This run uses the IHP SG13G2 PDK with a modified .lib file. The gates' delay, capacitance and power values were changed, so the results differ from those of the original IHP SG13G2. The other PDK files (.lef, .gds, wire RC) are unchanged.

==> config.mk <==
export PLATFORM = ihp-sg13g2
export DESIGN_NAME = mac_array
export DESIGN_NICKNAME = d
export VERILOG_FILES = /design/src/rtl/mac_array.sv
export SDC_FILE = /design/constraint.sdc
export NUM_CORES = 1
export LEC_CHECK = 0
export BUFFER_PORTS_ARGS = -buffer_cell sg13g2_buf_2
export CORE_MARGIN = 24
export CORE_UTILIZATION = 25
export DETAILED_ROUTE_END_ITERATION = 12
export LIB_FILES = /design/modified/sg13g2_stdcell_typ_1p20V_25C.lib
export PLACE_DENSITY = 0.4
export REMOVE_ABC_BUFFERS = 1
export SYNTH_ARGS = -nofsm -noshare
export SYNTH_HDL_FRONTEND = slang
export SYNTH_SLANG_ARGS = --single-unit
==> constraint.sdc <==
create_clock -name clk -period 3.39 [get_ports clk]
set_input_delay 0.5085 -clock clk [delete_from_list [all_inputs] [get_ports clk]]
set_output_delay 0.5085 -clock clk [all_outputs]
set_load 0.03 [all_outputs]
==> src/rtl/mac_array.sv <==
// mac_array: LANES-wide multiply-accumulate, ACC_LEN beats per frame, ready/valid on both sides.
// Define MAC_SATURATE_EN to clamp the frame result to OUT_W bits instead of wrapping.
module mac_array #(
    parameter int LANES   = 3,
    parameter int DATA_W  = 8,
    parameter int ACC_LEN = 3,
    parameter int OUT_W   = 20
) (
    input  logic                    clk,
    input  logic                    rst,
    input  logic [LANES*DATA_W-1:0] in_data,
    input  logic [LANES*DATA_W-1:0] in_weight,
    input  logic                    in_valid,
    output logic                    in_ready,
    input  logic                    acc_clr,
    output logic signed [OUT_W-1:0] out_result,
    output logic                    out_valid,
    input  logic                    out_ready
);
    localparam int PW = 2*DATA_W + 1;
    localparam int SW = PW + $clog2(LANES);
    localparam int AW = SW + $clog2(ACC_LEN);
    localparam int CW = ACC_LEN > 1 ? $clog2(ACC_LEN) : 1;
    logic signed [PW-1:0]    lane_d, lane_w;
    logic signed [SW-1:0]    beat_sum, psum;
    logic signed [AW-1:0]    acc, acc_next;
    logic signed [OUT_W-1:0] fmt_val;
    logic [CW-1:0]           beat_cnt;
    logic                    p_valid, p_last, s2_adv, take, cnt_last, fire_last;
    // a completed frame may only overwrite the output once the held result is taken
    assign s2_adv    = p_valid && !(p_last && out_valid && !out_ready);
    assign in_ready  = rst && !acc_clr && (!p_valid || s2_adv);
    assign take      = in_valid && in_ready;
    assign cnt_last  = beat_cnt == CW'(ACC_LEN - 1);
    assign fire_last = s2_adv && p_last && !acc_clr;
    assign acc_next  = acc + AW'(psum);
    always_comb begin
        lane_d   = '0;
        lane_w   = '0;
        beat_sum = '0;
        for (int i = 0; i < LANES; i++) begin
            lane_d   = PW'($signed({1'b0, in_data[i*DATA_W +: DATA_W]}));
            lane_w   = PW'($signed(in_weight[i*DATA_W +: DATA_W]));
            beat_sum = beat_sum + SW'(lane_d * lane_w);
        end
    end
`ifdef MAC_SATURATE_EN
    localparam int XW = AW > OUT_W ? AW : OUT_W;
    localparam logic signed [XW-1:0] MAX_V = {{(XW-OUT_W+1){1'b0}}, {(OUT_W-1){1'b1}}};
    localparam logic signed [XW-1:0] MIN_V = ~MAX_V;
    logic signed [XW-1:0] wide;
    logic                 clamp_hi, clamp_lo, sat_seen;
    assign wide     = XW'(acc_next);
    assign clamp_hi = wide > MAX_V;
    assign clamp_lo = wide < MIN_V;
    assign fmt_val  = clamp_hi ? OUT_W'(MAX_V) : clamp_lo ? OUT_W'(MIN_V) : OUT_W'(wide);
    always_ff @(posedge clk) begin
        if (!rst)
            sat_seen <= 1'b0;
        else
            sat_seen <= sat_seen || (fire_last && (clamp_hi || clamp_lo));
    end
`else
    assign fmt_val = OUT_W'(acc_next);
`endif
    always_ff @(posedge clk) begin
        if (!rst) begin
            p_valid    <= 1'b0;
            p_last     <= 1'b0;
            psum       <= '0;
            beat_cnt   <= '0;
            acc        <= '0;
            out_valid  <= 1'b0;
            out_result <= '0;
        end else begin
            if (acc_clr) begin
                p_valid  <= 1'b0;
                beat_cnt <= '0;
                acc      <= '0;
            end else begin
                if (take) begin
                    psum     <= beat_sum;
                    p_last   <= cnt_last;
                    beat_cnt <= cnt_last ? '0 : beat_cnt + CW'(1);
                end
                p_valid <= take || (p_valid && !s2_adv);
                if (s2_adv)
                    acc <= p_last ? '0 : acc_next;
            end
            out_valid  <= fire_last ? 1'b1 : out_valid && !out_ready;
            out_result <= fire_last ? fmt_val : out_result;
        end
    end
endmodule

==> ihp-sg13g2_excerpts/config.mk <==
# From ihp-sg13g2/config.mk (excerpt)
# A value set with ?= is a default, which the design's own settings replace.
export DONT_USE_CELLS += \
sg13g2_lgcp_1 \
sg13g2_sighold \
sg13g2_slgcp_1 \
sg13g2_dfrbp_2
export IO_PLACER_V ?= Metal2
export IO_PLACER_H ?= Metal3
export CORE_MARGIN ?= 17.5
export PLACE_DENSITY ?= 0.65
export MIN_ROUTING_LAYER    ?= Metal2
export MAX_ROUTING_LAYER    ?= Metal5
==> ihp-sg13g2_excerpts/tech.lef <==
# From ihp-sg13g2/lef/sg13g2_tech.lef (excerpt)
LAYER Metal1
  TYPE ROUTING ;
  DIRECTION HORIZONTAL ;
  PITCH 0.42 ;
  WIDTH 0.16 ;
END Metal1
LAYER Metal2
  TYPE ROUTING ;
  DIRECTION VERTICAL ;
  PITCH 0.48 ;
  WIDTH 0.20 ;
END Metal2
LAYER Metal3
  TYPE ROUTING ;
  DIRECTION HORIZONTAL ;
  PITCH 0.42 ;
  WIDTH 0.20 ;
END Metal3
LAYER Metal4
  TYPE ROUTING ;
  DIRECTION VERTICAL ;
  PITCH 0.48 ;
  WIDTH 0.20 ;
END Metal4
LAYER Metal5
  TYPE ROUTING ;
  DIRECTION HORIZONTAL ;
  PITCH 0.42 ;
  WIDTH 0.20 ;
END Metal5
# From ihp-sg13g2/lef/sg13g2_stdcell.lef (excerpt)
SITE CoreSite
  CLASS CORE ;
  SIZE 0.48 BY 3.78 ;
END CoreSite
==> ihp-sg13g2_excerpts/setRC.tcl <==
# From ihp-sg13g2/setRC.tcl (excerpt)
# kohm/um and pF/um, for estimates until the routed wires are extracted.
set_layer_rc -layer Metal2 -resistance 2.53519E-03 -capacitance 1.69121E-04
set_layer_rc -layer Metal3 -resistance 1.54329E-03 -capacitance 1.82832E-04
set_layer_rc -layer Metal4 -resistance 6.31424E-04 -capacitance 1.66454E-04
set_layer_rc -layer Metal5 -resistance 6.84051E-04 -capacitance 8.57431E-05
set_wire_rc -signal -resistance 2.07259E-03 -capacitance 1.73072E-04
set_wire_rc -clock -resistance 2.48603E-03 -capacitance 1.44812E-04
==> ihp-sg13g2_excerpts/modified/cells.lib <==
/* Modified .lib (not the original IHP SG13G2 values) */
/* Excerpt of the modified library that the flow read. Cells: for some kinds of gate, the type with
   the most instances after synthesis of run 1. Some cells of the worst setup path after synthesis
   of run 1 are included. Some of that path's arcs have their delay table, with only the index
   points near the path's slews and loads. The other tables are samples, cut to their first index
   points. Other cells, attributes and tables are omitted. */
/* /design/modified/sg13g2_stdcell_typ_1p20V_25C.lib (modified) */
library (sg13g2_stdcell_typ_1p20V_25C) {
  delay_model : table_lookup;
  capacitive_load_unit (1,pf);
  leakage_power_unit : "1pW";
  time_unit : "1ns";
  voltage_unit : "1V";
  input_threshold_pct_fall : 50;
  input_threshold_pct_rise : 50;
  nom_voltage : 1.2;
  output_threshold_pct_fall : 50;
  output_threshold_pct_rise : 50;
  slew_lower_threshold_pct_fall : 20;
  slew_lower_threshold_pct_rise : 20;
  slew_upper_threshold_pct_fall : 80;
  slew_upper_threshold_pct_rise : 80;
  power_lut_template (POWER_7x7ds1) {
    variable_1 : input_transition_time;
    variable_2 : total_output_net_capacitance;
  }
  lu_table_template (TIMING_DELAY_7x7ds1) {
    variable_1 : input_net_transition;
    variable_2 : total_output_net_capacitance;
  }
  power_lut_template (passive_POWER_7x1ds1) {
    variable_1 : input_transition_time;
  }
  cell (sg13g2_a21oi_1) {
    area : 9.072;
    cell_leakage_power : 140.807;
    pin (Y) {
      direction : "output";
      function : "!((A1*A2)+B1)";
      max_capacitance : 0.3;
    }
    pin (A1) {
      direction : "input";
      capacitance : 0.00232072;
    }
    pin (A2) {
      direction : "input";
      capacitance : 0.00234811;
    }
    pin (B1) {
      direction : "input";
      capacitance : 0.00221628;
    }
  }
  cell (sg13g2_a21oi_2) {
    area : 14.5152;
    pin (Y) {
      direction : "output";
      function : "!((A1*A2)+B1)";
      max_capacitance : 0.6;
      timing () {
        related_pin : "A1";
        timing_sense : negative_unate;
        timing_type : combinational;
        cell_fall (TIMING_DELAY_7x7ds1) {
          index_1 ("0.0966, 0.174");
          index_2 ("0.001, 0.0468");
          values ( \
            "0.0796549, 0.219575", \
            "0.100832, 0.265611" \
          );
        }
      }
    }
    pin (A1) {
      direction : "input";
      capacitance : 0.00447604;
    }
    pin (A2) {
      direction : "input";
      capacitance : 0.00468182;
    }
    pin (B1) {
      direction : "input";
      capacitance : 0.00434288;
    }
  }
  cell (sg13g2_and2_1) {
    area : 9.072;
    cell_leakage_power : 207.791;
    pin (X) {
      direction : "output";
      function : "(A*B)";
      max_capacitance : 0.3;
    }
    pin (A) {
      direction : "input";
      capacitance : 0.00200862;
    }
    pin (B) {
      direction : "input";
      capacitance : 0.00200353;
    }
  }
  cell (sg13g2_and4_2) {
    area : 16.3296;
    pin (X) {
      direction : "output";
      function : "(A*B*C*D)";
      max_capacitance : 0.6;
      timing () {
        related_pin : "C";
        timing_sense : positive_unate;
        timing_type : combinational;
        cell_rise (TIMING_DELAY_7x7ds1) {
          index_1 ("0.0186, 0.0966");
          index_2 ("0.001, 0.0468");
          values ( \
            "0.119794, 0.191851", \
            "0.140965, 0.213553" \
          );
        }
      }
    }
    pin (A) {
      direction : "input";
      capacitance : 0.0018752;
    }
    pin (B) {
      direction : "input";
      capacitance : 0.00196914;
    }
    pin (C) {
      direction : "input";
      capacitance : 0.00196741;
    }
    pin (D) {
      direction : "input";
      capacitance : 0.00197271;
    }
  }
  cell (sg13g2_buf_1) {
    area : 7.2576;
    cell_leakage_power : 189.745;
    pin (X) {
      direction : "output";
      function : "A";
      max_capacitance : 0.3;
    }
    pin (A) {
      direction : "input";
      capacitance : 0.00215022;
    }
  }
  cell (sg13g2_buf_8) {
    area : 23.5872;
    pin (X) {
      direction : "output";
      function : "A";
      max_capacitance : 2.4;
      timing () {
        related_pin : "A";
        timing_sense : positive_unate;
        timing_type : combinational;
        cell_rise (TIMING_DELAY_7x7ds1) {
          index_1 ("0.0186, 0.0966, 0.174");
          index_2 ("0.001, 0.1872");
          values ( \
            "0.0748663, 0.172473", \
            "0.125529, 0.224711", \
            "0.15849, 0.260303" \
          );
        }
      }
    }
    pin (A) {
      direction : "input";
      capacitance : 0.00813749;
    }
  }
  cell (sg13g2_dfrbpq_1) {
    area : 48.9888;
    cell_leakage_power : 490.095;
    pin (Q) {
      direction : "output";
      function : "IQ";
      max_capacitance : 0.3;
      timing () {
        related_pin : "CLK";
        timing_sense : non_unate;
        timing_type : rising_edge;
        cell_rise (TIMING_DELAY_7x7ds1) {
          index_1 ("0.0186, 0.0966");
          index_2 ("0.001, 0.0234, 0.039");
          values ( \
            "0.123486, 0.175029, 0.209249", \
            "0.153168, 0.205165, 0.239476" \
          );
        }
      }
    }
    pin (CLK) {
      direction : "input";
      capacitance : 0.00199417;
      internal_power () {
        rise_power (passive_POWER_7x1ds1) {
          index_1 ("0.0186, 0.0966, 0.174");
          values ( \
            "0.00839557, 0.00810198, 0.00812204" \
          );
        }
      }
    }
    pin (D) {
      direction : "input";
      capacitance : 0.00102213;
    }
    pin (RESET_B) {
      direction : "input";
      capacitance : 0.0036624;
    }
    ff (IQ,IQN) {
      clear : "RESET_B'";
      clocked_on : "CLK";
      next_state : "D";
    }
  }
  cell (sg13g2_inv_1) {
    area : 5.4432;
    cell_leakage_power : 98.285;
    pin (Y) {
      direction : "output";
      function : "!(A)";
      max_capacitance : 0.3;
      timing () {
        related_pin : "A";
        timing_sense : negative_unate;
        timing_type : combinational;
        cell_rise (TIMING_DELAY_7x7ds1) {
          index_1 ("0.0186, 0.0966, 0.174");
          index_2 ("0.001, 0.0234");
          values ( \
            "0.0240607, 0.0993294", \
            "0.0466051, 0.149033", \
            "0.0578674, 0.188405" \
          );
        }
      }
    }
    pin (A) {
      direction : "input";
      capacitance : 0.0028101;
    }
  }
  cell (sg13g2_mux2_1) {
    area : 18.144;
    cell_leakage_power : 256.193;
    pin (X) {
      direction : "output";
      function : "(!S*A0)+(S*A1)";
      max_capacitance : 0.3;
      timing () {
        related_pin : "A0";
        timing_sense : positive_unate;
        timing_type : combinational;
        cell_rise (TIMING_DELAY_7x7ds1) {
          index_1 ("0.0186, 0.0966, 0.174");
          index_2 ("0.001, 0.0234, 0.039");
          values ( \
            "0.0832059, 0.157582, 0.204333", \
            "0.120608, 0.195335, 0.242187", \
            "0.14606, 0.221728, 0.26873" \
          );
        }
      }
    }
    pin (A0) {
      direction : "input";
      capacitance : 0.00222444;
    }
    pin (A1) {
      direction : "input";
      capacitance : 0.00230769;
    }
    pin (S) {
      direction : "input";
      capacitance : 0.00404025;
    }
  }
  cell (sg13g2_nand2_1) {
    area : 7.2576;
    cell_leakage_power : 102.369;
    pin (Y) {
      direction : "output";
      function : "!(A*B)";
      max_capacitance : 0.3;
      internal_power () {
        related_pin : "B";
        rise_power (POWER_7x7ds1) {
          index_1 ("0.0186, 0.0966, 0.174");
          index_2 ("0.001, 0.0234, 0.039");
          values ( \
            "0.00164961, 0.00177438, 0.00175351", \
            "0.0015206, 0.00165926, 0.00166365", \
            "0.00161898, 0.00160711, 0.00163849" \
          );
        }
      }
    }
    pin (A) {
      direction : "input";
      capacitance : 0.00225103;
    }
    pin (B) {
      direction : "input";
      capacitance : 0.00232293;
    }
  }
  cell (sg13g2_nand3_1) {
    area : 9.072;
    pin (Y) {
      direction : "output";
      function : "!(A*B*C)";
      max_capacitance : 0.3;
      timing () {
        related_pin : "C";
        timing_sense : negative_unate;
        timing_type : combinational;
        cell_rise (TIMING_DELAY_7x7ds1) {
          index_1 ("0.0186, 0.0966");
          index_2 ("0.001, 0.0234, 0.039");
          values ( \
            "0.0376639, 0.115073, 0.167329", \
            "0.0741043, 0.16751, 0.220854" \
          );
        }
      }
    }
    pin (A) {
      direction : "input";
      capacitance : 0.00224622;
    }
    pin (B) {
      direction : "input";
      capacitance : 0.0023474;
    }
    pin (C) {
      direction : "input";
      capacitance : 0.00232375;
    }
  }
  cell (sg13g2_nor2_1) {
    area : 7.2576;
    cell_leakage_power : 69.6557;
    pin (Y) {
      direction : "output";
      function : "!(A+B)";
      max_capacitance : 0.3;
    }
    pin (A) {
      direction : "input";
      capacitance : 0.00322312;
    }
    pin (B) {
      direction : "input";
      capacitance : 0.0030942;
    }
  }
  cell (sg13g2_nor2b_1) {
    area : 9.072;
    pin (Y) {
      direction : "output";
      function : "!(A+!B_N)";
      max_capacitance : 0.3;
      timing () {
        related_pin : "A";
        timing_sense : negative_unate;
        timing_type : combinational;
        cell_fall (TIMING_DELAY_7x7ds1) {
          index_1 ("0.0186, 0.0966");
          index_2 ("0.001, 0.0234, 0.039");
          values ( \
            "0.0209903, 0.070764, 0.103883", \
            "0.041356, 0.114996, 0.150992" \
          );
        }
      }
    }
    pin (A) {
      direction : "input";
      capacitance : 0.00309889;
    }
    pin (B_N) {
      direction : "input";
      capacitance : 0.00240189;
    }
  }
  cell (sg13g2_o21ai_1) {
    area : 9.072;
    cell_leakage_power : 198.825;
    pin (Y) {
      direction : "output";
      function : "!((A1+A2)*B1)";
      max_capacitance : 0.3;
      timing () {
        related_pin : "A1";
        timing_sense : negative_unate;
        timing_type : combinational;
        cell_rise (TIMING_DELAY_7x7ds1) {
          index_1 ("0.0186, 0.0966, 0.174");
          index_2 ("0.001, 0.0234");
          values ( \
            "0.078873, 0.26388", \
            "0.112511, 0.302118", \
            "0.134383, 0.334843" \
          );
        }
      }
    }
    pin (A1) {
      direction : "input";
      capacitance : 0.00289953;
    }
    pin (A2) {
      direction : "input";
      capacitance : 0.00287292;
    }
    pin (B1) {
      direction : "input";
      capacitance : 0.00276028;
    }
  }
  cell (sg13g2_or2_1) {
    area : 9.072;
    cell_leakage_power : 205.662;
    pin (X) {
      direction : "output";
      function : "(A+B)";
      max_capacitance : 0.3;
    }
    pin (A) {
      direction : "input";
      capacitance : 0.00212313;
    }
    pin (B) {
      direction : "input";
      capacitance : 0.00197552;
    }
  }
  cell (sg13g2_or3_1) {
    area : 12.7008;
    pin (X) {
      direction : "output";
      function : "(A+B+C)";
      max_capacitance : 0.3;
      timing () {
        related_pin : "B";
        timing_sense : positive_unate;
        timing_type : combinational;
        cell_fall (TIMING_DELAY_7x7ds1) {
          index_1 ("0.0966, 0.174");
          index_2 ("0.001, 0.0234");
          values ( \
            "0.121892, 0.180591", \
            "0.138192, 0.198125" \
          );
        }
      }
    }
    pin (A) {
      direction : "input";
      capacitance : 0.00223104;
    }
    pin (B) {
      direction : "input";
      capacitance : 0.00217376;
    }
    pin (C) {
      direction : "input";
      capacitance : 0.00206665;
    }
  }
  cell (sg13g2_tiehi) {
    area : 7.2576;
    cell_leakage_power : 92.9058;
    pin (L_HI) {
      direction : "output";
      function : "1";
    }
  }
  cell (sg13g2_xnor2_1) {
    area : 14.5152;
    cell_leakage_power : 286.307;
    pin (Y) {
      direction : "output";
      function : "!(A^B)";
      max_capacitance : 0.3;
      timing () {
        related_pin : "A";
        timing_sense : non_unate;
        timing_type : combinational;
        cell_rise (TIMING_DELAY_7x7ds1) {
          index_1 ("0.0186, 0.0966");
          index_2 ("0.001, 0.0234");
          values ( \
            "0.0500444, 0.171502", \
            "0.0753828, 0.201096" \
          );
        }
      }
      internal_power () {
        related_pin : "B";
        rise_power (POWER_7x7ds1) {
          index_1 ("0.0186, 0.0966, 0.174");
          index_2 ("0.001, 0.0234");
          values ( \
            "0.00875013, 0.00871376", \
            "0.00837922, 0.00855263", \
            "0.00838536, 0.00856797" \
          );
        }
      }
    }
    pin (A) {
      direction : "input";
      capacitance : 0.00427256;
    }
    pin (B) {
      direction : "input";
      capacitance : 0.00386712;
    }
  }
}
Results with the modified .lib:
After elaboration in Yosys (flattened, before gate mapping) --
Cells that the tools add are included.
Storage, ports and cells: flip-flop bits (word level) 65, bits of input ports 53, output and inout bits 22
Operators by class: add/sub/neg operators 4, $mul 3, equality and inequality tests 1, multiplexer cells 3, bitwise operators 2, reductions and logical operators 19
Operator list (number):
- $mul A9 B8 Y17 | 3
- $add A21 B19 Y21 | 1
- $mux W21 | 1
- $add A18 B17 Y19 | 1
- $add A17 B17 Y18 | 1
- $logic_and A1 B1 Y1 | 10
- $logic_not A1 Y1 | 5
- $add A2 B1 Y2 const B | 1
- $eq A2 B2 Y1 const B | 1
- $logic_or A1 B1 Y1 | 2
- $mux W2 | 1
- $not A1 Y1 | 2
- $reduce_and A2 Y1 | 1
- $reduce_or A2 Y1 | 1
- $mux W1 | 1

Depth between registers and ports, before layout --
Gate-level depths: netlist of run 1.
word-level depth 8, mapped depth 30, depth with buffers taken out 21

Least setup slack after synthesis of run 1 --
OpenSTA, ideal clock, no wires.
path kind in2reg, start input port in_data[9], end register psum[14], setup time 101 ps, arrival 3457 ps, data required time 3289 ps, setup slack -168 ps, cell stages on the path 28, cell sequence buf_8 a22oi_1 o21ai_1 buf_4 nor2b_1 or4_1 buf_2 xnor2_1 xor2_1 nand3_1 nand3_1 buf_4 nand3b_1 buf_4 nand4_1 nand4_1 or3_1 buf_1 a21oi_1 a21oi_2 nand3_1 and4_2 buf_16 o21ai_1 o21ai_1 a21oi_2 o21ai_1 a21oi_2
Between the ends: word-level cells in the longest chain between the ends 3
Ends and longest elaborated chain:
- start, declared | RTL line 11 | input logic [LANES*DATA_W-1:0] in_data,
- $mul A9 B8 Y17 | RTL line 44 | beat_sum = beat_sum + SW'(lane_d * lane_w);
- $add A17 B17 Y18 | RTL line 44
- $add A18 B17 Y19 | RTL line 44
- end signal, assigned | RTL line 82 | psum <= beat_sum;
- end, declared | RTL line 25 | logic signed [SW-1:0] beat_sum, psum;
No other way between the ends. A chain may end at the register's enable or synchronous reset.

Worst setup path in the final report of run 1 --
start input port in_data[19], end register psum[12]
Between the ends: word-level cells in the longest chain between the ends 2
Ends and longest elaborated chain (RTL line):
- $mul A9 B8 Y17 | 44
- $add A18 B17 Y19 | 44
No other way between the ends.

Cells and area after synthesis of run 1, for the excerpt's cell types --
Cells by type:
- xnor2_1 | number 306, area 4441.7 sq um
- nand2_1 | number 288, area 2090.2 sq um
- nor2_1 | number 197, area 1429.7 sq um
- o21ai_1 | number 178, area 1614.8 sq um
- a21oi_1 | number 155, area 1406.2 sq um
- buf_1 | number 99, area 718.5 sq um
- and2_1 | number 64, area 580.6 sq um
- dfrbpq_1 | number 63, area 3086.3 sq um
- inv_1 | number 60, area 326.6 sq um
- buf_8 | number 57, area 1344.5 sq um
- nor2b_1 | number 47, area 426.4 sq um
- nand3_1 | number 44, area 399.2 sq um
- or2_1 | number 44, area 399.2 sq um
- a21oi_2 | number 15, area 217.7 sq um
- mux2_1 | number 13, area 235.9 sq um
- or3_1 | number 10, area 127.0 sq um
- and4_2 | number 2, area 32.7 sq um
- tiehi | number 1, area 7.3 sq um
- other types (22) | number 520, area 6480.6 sq um
- all cells | number 2163, area 25364.9 sq um

Worst setup path after synthesis of run 1, arc by arc --
OpenSTA, ideal clock, no wires.
Start of the path: path kind in2reg, input arrival 0.5085 ns
Arcs:
- buf_8 | timing arc A to X, edge in and out rise to rise, input transition 0.0000 ns, fanout 5, load 0.0265 pF, cell delay 0.0761 ns, output arrival 0.5846 ns
- a22oi_1 | timing arc A2 to Y, edge in and out rise to fall, input transition 0.0346 ns, fanout 1, load 0.0028 pF, cell delay 0.0780 ns, output arrival 0.6626 ns
- o21ai_1 | timing arc A1 to Y, edge in and out fall to rise, input transition 0.0559 ns, fanout 1, load 0.0037 pF, cell delay 0.1172 ns, output arrival 0.7799 ns
- buf_4 | timing arc A to X, edge in and out rise to rise, input transition 0.0932 ns, fanout 4, load 0.0151 pF, cell delay 0.1641 ns, output arrival 0.9440 ns
- nor2b_1 | timing arc A to Y, edge in and out rise to fall, input transition 0.0475 ns, fanout 1, load 0.0022 pF, cell delay 0.0317 ns, output arrival 0.9757 ns
- or4_1 | timing arc A to X, edge in and out fall to fall, input transition 0.0213 ns, fanout 1, load 0.0024 pF, cell delay 0.1504 ns, output arrival 1.1261 ns
- buf_2 | timing arc A to X, edge in and out fall to fall, input transition 0.0315 ns, fanout 3, load 0.0097 pF, cell delay 0.1056 ns, output arrival 1.2317 ns
- xnor2_1 | timing arc A to Y, edge in and out fall to rise, input transition 0.0386 ns, fanout 2, load 0.0078 pF, cell delay 0.0940 ns, output arrival 1.3256 ns
- xor2_1 | timing arc B to X, edge in and out rise to rise, input transition 0.0954 ns, fanout 2, load 0.0067 pF, cell delay 0.1280 ns, output arrival 1.4536 ns
- nand3_1 | timing arc A to Y, edge in and out rise to fall, input transition 0.0805 ns, fanout 2, load 0.0045 pF, cell delay 0.1046 ns, output arrival 1.5582 ns
- nand3_1 | timing arc C to Y, edge in and out fall to rise, input transition 0.0863 ns, fanout 1, load 0.0037 pF, cell delay 0.0801 ns, output arrival 1.6383 ns
- buf_4 | timing arc A to X, edge in and out rise to rise, input transition 0.0574 ns, fanout 3, load 0.0070 pF, cell delay 0.1294 ns, output arrival 1.7677 ns
- (+4 left out)
- or3_1 | timing arc B to X, edge in and out fall to fall, input transition 0.1154 ns, fanout 1, load 0.0021 pF, cell delay 0.1288 ns, output arrival 2.3240 ns
- buf_1 | timing arc A to X, edge in and out fall to fall, input transition 0.0253 ns, fanout 3, load 0.0065 pF, cell delay 0.0926 ns, output arrival 2.4166 ns
- a21oi_1 | timing arc A2 to Y, edge in and out fall to rise, input transition 0.0410 ns, fanout 1, load 0.0044 pF, cell delay 0.1044 ns, output arrival 2.5210 ns
- a21oi_2 | timing arc B1 to Y, edge in and out rise to fall, input transition 0.0856 ns, fanout 4, load 0.0108 pF, cell delay 0.0664 ns, output arrival 2.5874 ns
- nand3_1 | timing arc B to Y, edge in and out fall to rise, input transition 0.0953 ns, fanout 1, load 0.0020 pF, cell delay 0.0722 ns, output arrival 2.6595 ns
- and4_2 | timing arc C to X, edge in and out rise to rise, input transition 0.0493 ns, fanout 1, load 0.0165 pF, cell delay 0.1525 ns, output arrival 2.8120 ns
- buf_16 | timing arc A to X, edge in and out rise to rise, input transition 0.0499 ns, fanout 6, load 0.0176 pF, cell delay 0.0997 ns, output arrival 2.9117 ns
- o21ai_1 | timing arc A1 to Y, edge in and out rise to fall, input transition 0.0267 ns, fanout 3, load 0.0093 pF, cell delay 0.0997 ns, output arrival 3.0114 ns
- o21ai_1 | timing arc A2 to Y, edge in and out fall to rise, input transition 0.0868 ns, fanout 2, load 0.0064 pF, cell delay 0.1463 ns, output arrival 3.1577 ns
- a21oi_2 | timing arc A1 to Y, edge in and out rise to fall, input transition 0.1269 ns, fanout 1, load 0.0028 pF, cell delay 0.0939 ns, output arrival 3.2516 ns
- o21ai_1 | timing arc A1 to Y, edge in and out fall to rise, input transition 0.0592 ns, fanout 1, load 0.0044 pF, cell delay 0.1251 ns, output arrival 3.3767 ns
- a21oi_2 | timing arc A1 to Y, edge in and out rise to fall, input transition 0.0980 ns, fanout 1, load 0.0010 pF, cell delay 0.0801 ns, output arrival 3.4568 ns
End of the path: arrival 3.4568 ns, data required time 3.2892 ns, setup slack -0.1677 ns

Results with the modified .lib:
==> results of run 1 <==
-- final cells by class --
| type | count | area (um2) | share of cell area, % |
|---|---|---|---|
| multi-input cells | 1792 | 18700 | 62.0 |
| repair buffers | 735 | 6800 | 22.5 |
| flip-flops and latches | 63 | 3090 | 10.2 |
| clock buffers | 18 | 778 | 2.58 |
| tie cells | 63 | 457 | 1.52 |
| inverters | 61 | 341 | 1.13 |
-- power breakdown --
group / internal [mW] / total, mW / switching, mW
combinational: 4.15 / 8.29 / 4.14
clock: 0.797 / 1.05 / 0.245
sequential: 0.817 / 0.845 / 0.0283
-- cells by family (layout without fill, tap and decap cells) --
kind of cell,after synthesis,in the layout,synth area share (%)
xor gates and xnor gates,395,395,22.6
other,1,63,0.0286
muxes,13,13,0.930
AOI/OAI and AO/OA,486,486,19.4
and+or+nand+nor,898,898,29.9
DFF,63,63,12.2
buffers and inverters,307,814,14.9
-- per-stage QoR --
stage,util [%],area [um2]
floorplan,-,22400
global placement,27.9,27900
detailed placement,27.9,27900
CTS,29.8,29800
global route,30.2,30200
finish,30.2,30200
-- cells in the final DEF, fill, tap and decap left out, types with 12 or more instances in the layout --
cell,synthesis,final
nand3_1,44,44
a21oi_2,15,35
and2_1,64,64
nor2b_1,47,47
buf_2,43,83
xnor2_1,306,306
tiehi,1,63
dfrbpq_1,63,63
nor2_1,197,195
mux2_1,13,13
a22oi_1,60,60
o21ai_1,178,178
a21oi_1,155,135
nand2_1,288,269
buf_4,37,20
and3_1,12,12
or2_1,44,44
nand2b_1,61,61
xor2_1,89,89
buf_16,10,25
a221oi_1,24,24
a21o_1,52,52
nor3_1,47,44
nand2_2,19,38
nand4_1,30,30
buf_1,99,572
inv_1,60,58
buf_8,57,53
-- critical path, cell delays in order --
cell,delay (ns)
buf_2,0.14
buf_8,0.15
nand2_2,0.07
xnor2_1,0.11
xnor2_1,0.13
xor2_1,0.20
inv_1,0.07
o21ai_1,0.23
xnor2_1,0.14
xnor2_1,0.12
nand3b_1,0.24
nand4_1,0.10
nand4_1,0.20
o21ai_1,0.26
nand3_1,0.17
a21oi_2,0.15
nand3_1,0.11
and4_2,0.11
buf_1,0.10
a21o_1,0.15
a21oi_2,0.10
nor3_2,0.05
nand3b_1,0.12
a21oi_1,0.10
-- how the worst min path moves through the flow --
stage,from,endpoint,slack (ns)
2_1_floorplan,psum[6],psum[6],0.24
3_3_place_gp,out_result[14],out_result[14],0.25
3_5_place_dp,out_result[14],out_result[14],0.25
4_1_cts,out_result[14],out_result[14],0.26
5_1_grt,out_result[14],out_result[14],0.27
6_report,out_result[14],out_result[14],0.26
-- per-layer routing --
metal	routed length, um	vias up
Metal5	0	-
Metal4	942	0
Metal3	28900	196
Metal1	-	8189
Metal2	29700	6502
-- state kept, by name, summed over array words and instances, names as in the netlist --
signal	cells
out_valid	1
psum	18
out_result	20
acc	20
beat_cnt	2
p_valid	1
p_last	1
-- repair_timing --
item	4_1_cts	5_1_grt
endpoints found under the setup margin	9	18
setup buffers	53	30
hold endpoints to repair	0	0
hold buffers	0	0
cloned	0	0
pin swaps	109	87
resized for setup	95	36
==> reports/summary.txt, run 1 <==
core region area: 99,800 um2
Yosys warnings: 1
CP required: 3.57 ns
Post-synth top cells: 306 x xnor2_1, 288 x nand2_1, 197 x nor2_1
grt Metal4 use: 0.0348%
Total Power: 10.2 mW
Metal3 usage: 10.2%
share of layout cells above drive strength 1: 10.2%
top cell type's share of synthesized area: 17.5%
kind of end point of the critical path: register
Post-synth top flop: dfrbpq_1
Max Buffers Root-to-Sink: 2
TritonCTS buffer count: 17
CTS root buf: buf_16
Setup Skew: 0.00791 ns
die area: 134,000 um2
Syn-to-layout area delta: 18.9%
Reg clk slew, reported paths: 0.03 ns
path depth of the worst reg2reg path: 21
Std-Cell Rows: 83
post-detail-place hpwl: 51.2 mm
first-pass GRT wire length: 92.5 mm
cell with the most instances after synthesis: xnor2_1
max_cap viols: 0
DRT Pass-1 Iters: 5
worst skew pair latency: 0.30 ns
Sink Count: 63
Pleak: 7090 nW
Antenna Cells: 0
Worst Setup EP: psum[12]
tap cell count: 0
Hold Fails Final Rpt: 0
port bufs: 74
Max IR drop VDD: 19,200 uV
drt wl/cell: 21.8 um
area leader, netlist: xnor2_1
H-tree levels: 4
fillcell total: 7,002
max-fanout violation count: 1
Least-Margin Pin Slew: 0.352 ns
via count: 14,887
Fmax achieved: 273 MHz
Routed WL: 59.5 mm
Worst Path Max Fanout: 6
GRT busiest layer: Metal2
reg2reg end: acc[18]
vias in the first global route: 14,988
total congestion overflow: 0
global placer's final weighted congestion: 0.520
TNS Setup: -1.41 ns
worst hold path type: register to register
GR Util Metal2: 12.8%
Slew HR: 86.0%
Final setup viols: 8
CTS tree: built
Post-Syn Area per Cell: 11.7 um2
ANT nets after route: 0
Initial Util: 25.4%
Setup crit start kind: input pin
P per Cell Area: 338 nW/um2
RSZ-0062 raised after global routing: true
Top Ports: 75
Cells after Synth: 2,163
cell count after placement: 2,638
Seq/Total Area, Yosys: 12.2%
final period utilization: 108%
GRT Overall Usage: 5.71%
library cells used by synthesis: 40
failing checks: max-fanout violations, negative setup slack
PnR worst setup slack: -0.272 ns
flops & latches, synth: 63
Die H: 367 um
hold path depth: 2
crit path from: in_data[19]
vias per cell: 5.45
top post-synthesis cells by area: xnor2_1 18%, dfrbpq_1 12%, nand2_1 8.2%, o21ai_1 6.4%, nor2_1 5.6%
chip width: 367 um
Reg2Reg Setup Slack: 0.38 ns
initial antenna violation count: 0
Worst EP arrival: 3.84 ns
final net count: 2,786
Final Critical Period: 3.66 ns
Worst Setup Path Type: input pin to register
Reg2Reg Launch Point: psum[0]
largest net degree at the start of global routing: 17
Mapped Area: 25,400 um2
status: finished with violations
max-slew violations: 0
pre-CTS setup slack: -0.646 ns
Hold Slack: 0.257 ns
fin cells: 2,732
Iteration-0 DRC Markers: 497
drt drc: 0
No activity file was read; power rests on OpenSTA's default activity.
==> inputs of run 2 (changes only) <==
--- a/config.mk
+++ b/config.mk
@@ -6,11 +6,12 @@
 export NUM_CORES = 1
 export LEC_CHECK = 0
 export BUFFER_PORTS_ARGS = -buffer_cell sg13g2_buf_2
+export CAP_MARGIN = 20
 export CORE_MARGIN = 24
 export CORE_UTILIZATION = 25
 export DETAILED_ROUTE_END_ITERATION = 12
 export LIB_FILES = /design/modified/sg13g2_stdcell_typ_1p20V_25C.lib
-export PLACE_DENSITY = 0.4
+export PLACE_DENSITY = 0.35
 export REMOVE_ABC_BUFFERS = 1
 export SYNTH_ARGS = -nofsm -noshare
 export SYNTH_HDL_FRONTEND = slang
Results with the modified .lib:
==> run 2 against run 1 <==
The flow still finishes with violations (max-fanout violations, negative setup slack). Sequential cell count is the same. Final area is 3.0% higher. Combinational power down 2.4%. Routed wire length grew 2.1%. Worst setup slack improved by 0.13 ns. Sequential power hardly changed. Critical path depth is the same. Clock skew up 0.0053 ns. Die area stayed put. Core utilization is 0.90 points higher. Hold slack worse by 0.0083 ns. Via count down 1.3%.
==> reports/summary.txt, run 2 (synthesis results as in run 1) <==
Setup crit start kind: input pin
vias per cell: 5.32 (-2.3%)
max_cap viols: 0 (unchanged)
total congestion overflow: 0 (unchanged)
core region area: 99,800 um2 (unchanged)
P_sw: 4.23 mW (-4.2%)
Initial Util: 25.4% (unchanged)
worst skew pair latency: 0.30 ns (about the same)
first-pass GRT wire length: 94.3 mm (+1.9%)
commonest non-fill, non-tap cells in the layout: 581 x buf_1, 306 x xnor2_1, 267 x nand2_1, 192 x nor2_1, 178 x o21ai_1
Iteration-0 DRC Markers: 545 (+9.7%)
tap cell count: 0 (unchanged)
sequential share of power: 8.5% (+0.2 points)
Final setup viols: 7 (-1)
RSZ-0062 raised after global routing: true
share of layout cells above drive strength 1: 11.3% (+1.1 points)
Worst EP arrival: 3.72 ns (-0.12 ns)
Largest regs: acc x20, out_result x20, psum x18
Clock power frac: 10.6% (+0.3 points)
H-tree levels: 4 (unchanged)
Sw Ratio: 42.3% (-0.99 points)
failing checks: max-fanout violations, negative setup slack
GR Util Metal2: 13.4% (+0.63 points)
chip width: 367 um (unchanged)
drt drc: 0 (unchanged)
GRT busiest layer: Metal2
family with the most delay on the worst path: compound AO/OA/AOI/OAI gates
Max Buffers Root-to-Sink: 2 (unchanged)
Pleak: 7020 nW (-0.99%)
Antenna Cells: 0 (unchanged)
die area: 134,000 um2 (unchanged)
cell internal pwr: 5.75 mW (-0.21%)
ANT nets after route: 0 (unchanged)
Hold Fails Final Rpt: 0 (unchanged)
final net count: 2,813 (+0.97%)
max-slew violations: 0 (unchanged)
Reg clk slew, reported paths: 0.03 ns (about the same)
Hold Slack: 0.249 ns (-0.00830 ns)
Worst Path Max Fanout: 7 (+1)
Slew HR: 86.4% (+0.43 points)
max-fanout violation count: 1 (unchanged)
global placer's final weighted congestion: 0.522 (+0.38%)
vias in the first global route: 14,952 (-0.24%)
Core Util, Final: 31.1% (+0.90 points)
kind of end point of the critical path: register
Top Ports: 75 (unchanged)
grt Metal4 use: 0.0158% (-0.019 points)
via count: 14,688 (-1.3%)
Least-Margin Pin Slew: 0.342 ns (-0.0107 ns)
initial antenna violation count: 0 (unchanged)
Die H: 367 um (unchanged)
TritonCTS buffer count: 17 (unchanged)
Sink Count: 63 (unchanged)
DRT Pass-1 Iters: 4 (-1)
port bufs: 74 (unchanged)
GRT Overall Usage: 5.87% (+0.16 points)
Max IR drop VDD: 34,600 uV (+81%)
CP max stage delay: 0.25 ns (about the same)
Std-Cell Rows: 83 (unchanged)
worst path bufs/invs: 3 (-1)
CP max-delay cell: o21ai_1
CP required: 3.58 ns (about the same)
commonest non-fill, non-tap cell in the layout: buf_1
PnR worst setup slack: -0.139 ns (+0.133 ns)
Metal3 usage: 10.3% (+0.088 points)
status: finished with violations
Setup Skew: 0.0133 ns (+0.00534 ns)
Critical Path Most Common Cell: o21ai_1
Final Critical Period: 3.53 ns (-0.133 ns)
CP cell instances: buf_16 > buf_1 > nand2_1 > xnor2_1 > xnor2_1 > xor2_1 > nand3_1 > a21o_1 > a21oi_2 > buf_2 > nor3_1 > o21ai_1 > a22oi_1 > nand3b_1 > o21ai_1 > nand3_1 > a21oi_2 > nand3_1 > and4_2 > o21ai_1 > nand2_1 > and3_1 > o21ai_1 > a21oi_2
largest net degree at the start of global routing: 17 (unchanged)
CTS tree: built
CTS root buf: buf_16
drt wl/cell: 22.0 um (+1.1%)
P per Cell Area: 321 nW/um2 (-4.8%)
combinational fraction of design power: 80.9% (-0.5 points)
Syn-to-layout area delta: 22.5%
final period utilization: 104% (-3.9 points)
Fmax achieved: 283 MHz (+3.8%)
Worst Setup Path Type: input pin to register
worst hold path type: register to register
Routed WL: 60.7 mm (+2.1%)
post-detail-place hpwl: 51.7 mm (+1.0%)
[run 2: timing repair]
item	CTS	global route
setup buffers	73	24
hold buffers	0	0
gates resized for setup	146	52
setup endpoints to repair	9	18
pin swaps	139	65
hold endpoints to repair	0	0
[run 2: tightest hold or removal path: stages, from the launching register on]
cell and delay (ns):
dfrbpq_1 0.14, nand3_1 0.04, o21ai_1 0.04
[run 2: final cells by class]
type | count | area [um2]
Fill cell | 7004 | 68800
Multi-Input combinational cell | 1792 | 18800
Timing Repair Buffer | 762 | 7640
Sequential cell | 63 | 3090
Clock buffer | 18 | 778
Tie cell | 63 | 457
Inverter | 61 | 348
[run 2: worst paths after layout]
path                                startpoint  cells past startpoint        endpoint  slack, ns
worst max register to register         psum[0]                     21         acc[17]       0.44
worst min register to register  out_result[16]                      2  out_result[16]       0.25
worst max-delay path               in_data[10]                     24        psum[14]      -0.14
worst min-delay path            out_result[16]                      2  out_result[16]       0.25
[run 2: stage by stage]
stage	worst slack [ns]	TNS, ns	area, um2	std cells	total power [mW]
final	-0.139	-0.475	31100	2759	9.99
after global routing	-0.472	-3.07	31100	2759	11.2
after CTS	-0.160	-0.690	30600	2742	10.1
after detailed placement	-0.649	-5.08	28100	2652	8.62
after global placement	-0.615	-4.60	28100	2652	8.56
after floorplan	0.149	0	22400	1979	5.88
[run 2: routing by layer]
| metal | routed length (um) | up-vias |
|---|---|---|
| Metal5 | 4 | - |
| Metal4 | 726 | 2 |
| Metal3 | 29200 | 138 |
| Metal2 | 30800 | 6306 |
| Metal1 | - | 8242 |
[run 2: power by group through the flow]
stage               sequential [mW]  clock [mW]  combinational, mW
global placement              0.852           0               7.71
CTS                           0.846        1.08               8.15
floorplan                     0.844           0               5.03
finish                        0.844        1.06               8.09
global route                  0.850        1.12               9.23
detailed placement            0.854           0               7.76
==> inputs of run 3 (changes only) <==
--- a/config.mk
+++ b/config.mk
@@ -7,7 +7,7 @@
 export LEC_CHECK = 0
 export BUFFER_PORTS_ARGS = -buffer_cell sg13g2_buf_2
 export CAP_MARGIN = 20
-export CORE_MARGIN = 24
+export CORE_MARGIN = 30
 export CORE_UTILIZATION = 25
 export DETAILED_ROUTE_END_ITERATION = 12
 export LIB_FILES = /design/modified/sg13g2_stdcell_typ_1p20V_25C.lib
Results with the modified .lib:
==> run 3 against run 2 <==
Combinational power up 2%. Sequential share of layout area up 0.12 points. Clock power about the same. Cell count down 0.11%. Routed wire length up 0.67%. The flow still finishes with violations (max-fanout violations, negative setup slack). Total power up 1.4%. Via count up 1.5%.
==> reports/summary.txt, run 3 (synthesis results as in run 1) <==
fillcell total: 7,118 (+1.6%)
sequential share of power: 8.3% (-0.2 points)
initial antenna violation count: 0 (unchanged)
Worst Setup Path Type: input pin to register
vias per cell: 5.41 (+1.7%)
Worst EP arrival: 3.76 ns (+0.04 ns)
Sink Count: 63 (unchanged)
status: finished with violations
Initial Util: 25.1% (-0.30 points)
GRT Overall Usage: 5.45% (-0.41 points)
P_sw: 4.35 mW (+2.8%)
TritonCTS buffer count: 17 (unchanged)
Final Critical Period: 3.57 ns (+0.0404 ns)
register area: 3090 um2 (unchanged)
max-slew violations: 0 (unchanged)
Multi-input gate area: 18,700 um2 (-0.24%)
max_cap viols: 0 (unchanged)
reg2reg end: acc[17]
Clock power frac: 10.4% (-0.2 points)
hold endpoint: out_result[16]
P per Cell Area: 330 nW/um2 (+2.6%)
failing checks: max-fanout violations, negative setup slack
global placer's final weighted congestion: 0.507 (-2.8%)
Metal2 Routed Length: 30.9 mm (+0.55%)
share of layout cells above drive strength 1: 10.5% (-0.86 points)
core region area: 101,000 um2 (+1.2%)
Max IR drop VDD: 36,100 uV (+4.1%)
Die H: 379 um (+3.3%)
PnR worst setup slack: -0.180 ns (-0.0404 ns)
Metal3 Routed Length: 29.3 mm (+0.39%)
Least-Margin Pin Slew: 0.322 ns (-0.0194 ns)
Syn-to-layout area delta: 21.1%
Final setup viols: 7 (unchanged)
cts hold-fix bufs: 0 (unchanged)
hold_sp: out_result[16]
combinational fraction of design power: 81.2% (+0.3 points)
Iteration-0 DRC Markers: 524 (-3.9%)
port bufs: 74 (unchanged)
final period utilization: 105% (+1.2 points)
worst hold path type: register to register
Metal4 wire length: 856 um (+18%)
Pleak: 7180 nW (+2.2%)
Max Buffers Root-to-Sink: 2 (unchanged)
commonest non-fill, non-tap cell in the layout: buf_1
tap cell count: 0 (unchanged)
die area: 143,000 um2 (+6.7%)
Hold Fails Final Rpt: 0 (unchanged)
via count: 14,915 (+1.5%)
Reg2Reg Launch Point: psum[0]
post-detail-place hpwl: 52.6 mm (+1.6%)
ANT nets after route: 0 (unchanged)
RSZ-0062 raised after global routing: true
Largest regs: acc x20, out_result x20, psum x18
total congestion overflow: 0 (unchanged)
DRT Pass-1 Iters: 4 (unchanged)
worst skew pair latency: 0.29 ns (about the same)
drt drc: 0 (unchanged)
commonest non-fill, non-tap cells in the layout: 587 x buf_1, 306 x xnor2_1, 267 x nand2_1, 194 x nor2_1, 178 x o21ai_1
Slew HR: 87.2% (+0.77 points)
Top Ports: 75 (unchanged)
Setup crit start kind: input pin
vias in the first global route: 14,878 (-0.49%)
Worst Path Max Fanout: 4 (-3)
pre-CTS setup slack: -0.619 ns (+0.0298 ns)
Sw Ratio: 42.9% (+0.56 points)
path depth of the worst reg2reg path: 21 (unchanged)
largest net degree at the start of global routing: 17 (unchanged)
Antenna Cells: 0 (unchanged)
Reg clk slew, reported paths: 0.03 ns (about the same)
Setup Skew: 0.00699 ns (-0.00626 ns)
Routed WL: 61.1 mm (+0.67%)
Reg2Reg Setup Slack: 0.37 ns (-0.07 ns)
chip width: 379 um (+3.3%)
H-tree levels: 4 (unchanged)
CTS root buf: buf_16
drt wl/cell: 22.2 um (+0.78%)
CTS tree: built
kind of end point of the critical path: register
final net count: 2,810 (-0.11%)
hold path depth: 2 (unchanged)
Hold Slack: 0.250 ns (+0.000640 ns)
Fmax achieved: 280 MHz (-1.1%)
max-fanout violation count: 1 (unchanged)
first-pass GRT wire length: 94.0 mm (-0.31%)
CP required: 3.58 ns (about the same)
cell internal pwr: 5.78 mW (+0.43%)
Std-Cell Rows: 84 (+1.2%)
run 3: cell count changes in the layout (fill, tap and decap cells not counted), sizes merged:
cell	before	now
buf	780	777
run 3: area by class of cell:
cell class / instances / area share (%)
clock buffers: 18 / 2.53
inverters: 61 / 1.10
multi-input cells: 1792 / 60.9
flip-flops and latches: 63 / 10.0
tie cells: 63 / 1.49
repair buffers: 759 / 23.9
run 3: worst max-delay path: stages:
cell      delay (ns)
buf_16          0.07
buf_1           0.10
buf_8           0.11
nand2_2         0.08
buf_2           0.12
nor2_2          0.07
nor3_2          0.05
o21ai_1         0.20
xnor2_1         0.16
buf_1           0.13
xnor2_1         0.11
a21oi_2         0.10
a221oi_1        0.21
buf_2           0.18
buf_1           0.10
o21ai_1         0.05
a21o_1          0.19
nand2b_1        0.12
a21o_1          0.19
buf_1           0.13
nor2_2          0.07
a21oi_2         0.05
nand2_2         0.06
nand3b_1        0.10
o21ai_1         0.24
a21o_1          0.21
o21ai_1         0.06
run 3: through the flow:
step	cell area [um2]	cells	TNS [ns]	total power [mW]	util, %
after floorplan	22400	1979	0	5.88	-
after global placement	28100	2643	-4.41	8.58	27.8
after detailed placement	28100	2643	-4.73	8.66	27.8
after CTS	30500	2740	-0.472	10.2	30.2
after global routing	30700	2756	-4.25	11.3	30.4
final	30700	2756	-0.789	10.1	30.4
run 3: worst max-delay path by stage:
stage	slack [ns]	to	start	cells after the start
floorplan	0.15	psum[14]	in_data[0]	20
global placement	-0.58	psum[17]	in_data[3]	22
detailed placement	-0.62	psum[14]	in_weight[15]	22
CTS	-0.11	psum[14]	in_data[0]	24
global route	-0.50	psum[14]	in_data[1]	23
finish	-0.18	psum[17]	in_data[1]	27
run 3: power by group through the flow:
| stage | clock [mW] | combinational [mW] | sequential (mW) |
|---|---|---|---|
| global placement | 0 | 7.73 | 0.854 |
| detailed placement | 0 | 7.80 | 0.855 |
| finish | 1.05 | 8.23 | 0.846 |
| floorplan | 0 | 5.03 | 0.844 |
| CTS | 1.07 | 8.29 | 0.847 |
| global route | 1.10 | 9.33 | 0.851 |
run 3: routing by layer:
layer	part of all wire [%]	GRT usage, %	vias to the layer above
Metal1	-	-	8256
Metal2	51	12.4	6495
Metal3	48	9.61	164
Metal4	1.4	0.0323	0
Metal5	0	0	-
run 3: timing repair:
item	CTS	global route
pin swaps	114	51
setup buffers	80	17
resized for setup	134	16
cloned	0	0
setup endpoints to repair	9	18
hold endpoints to repair	0	0
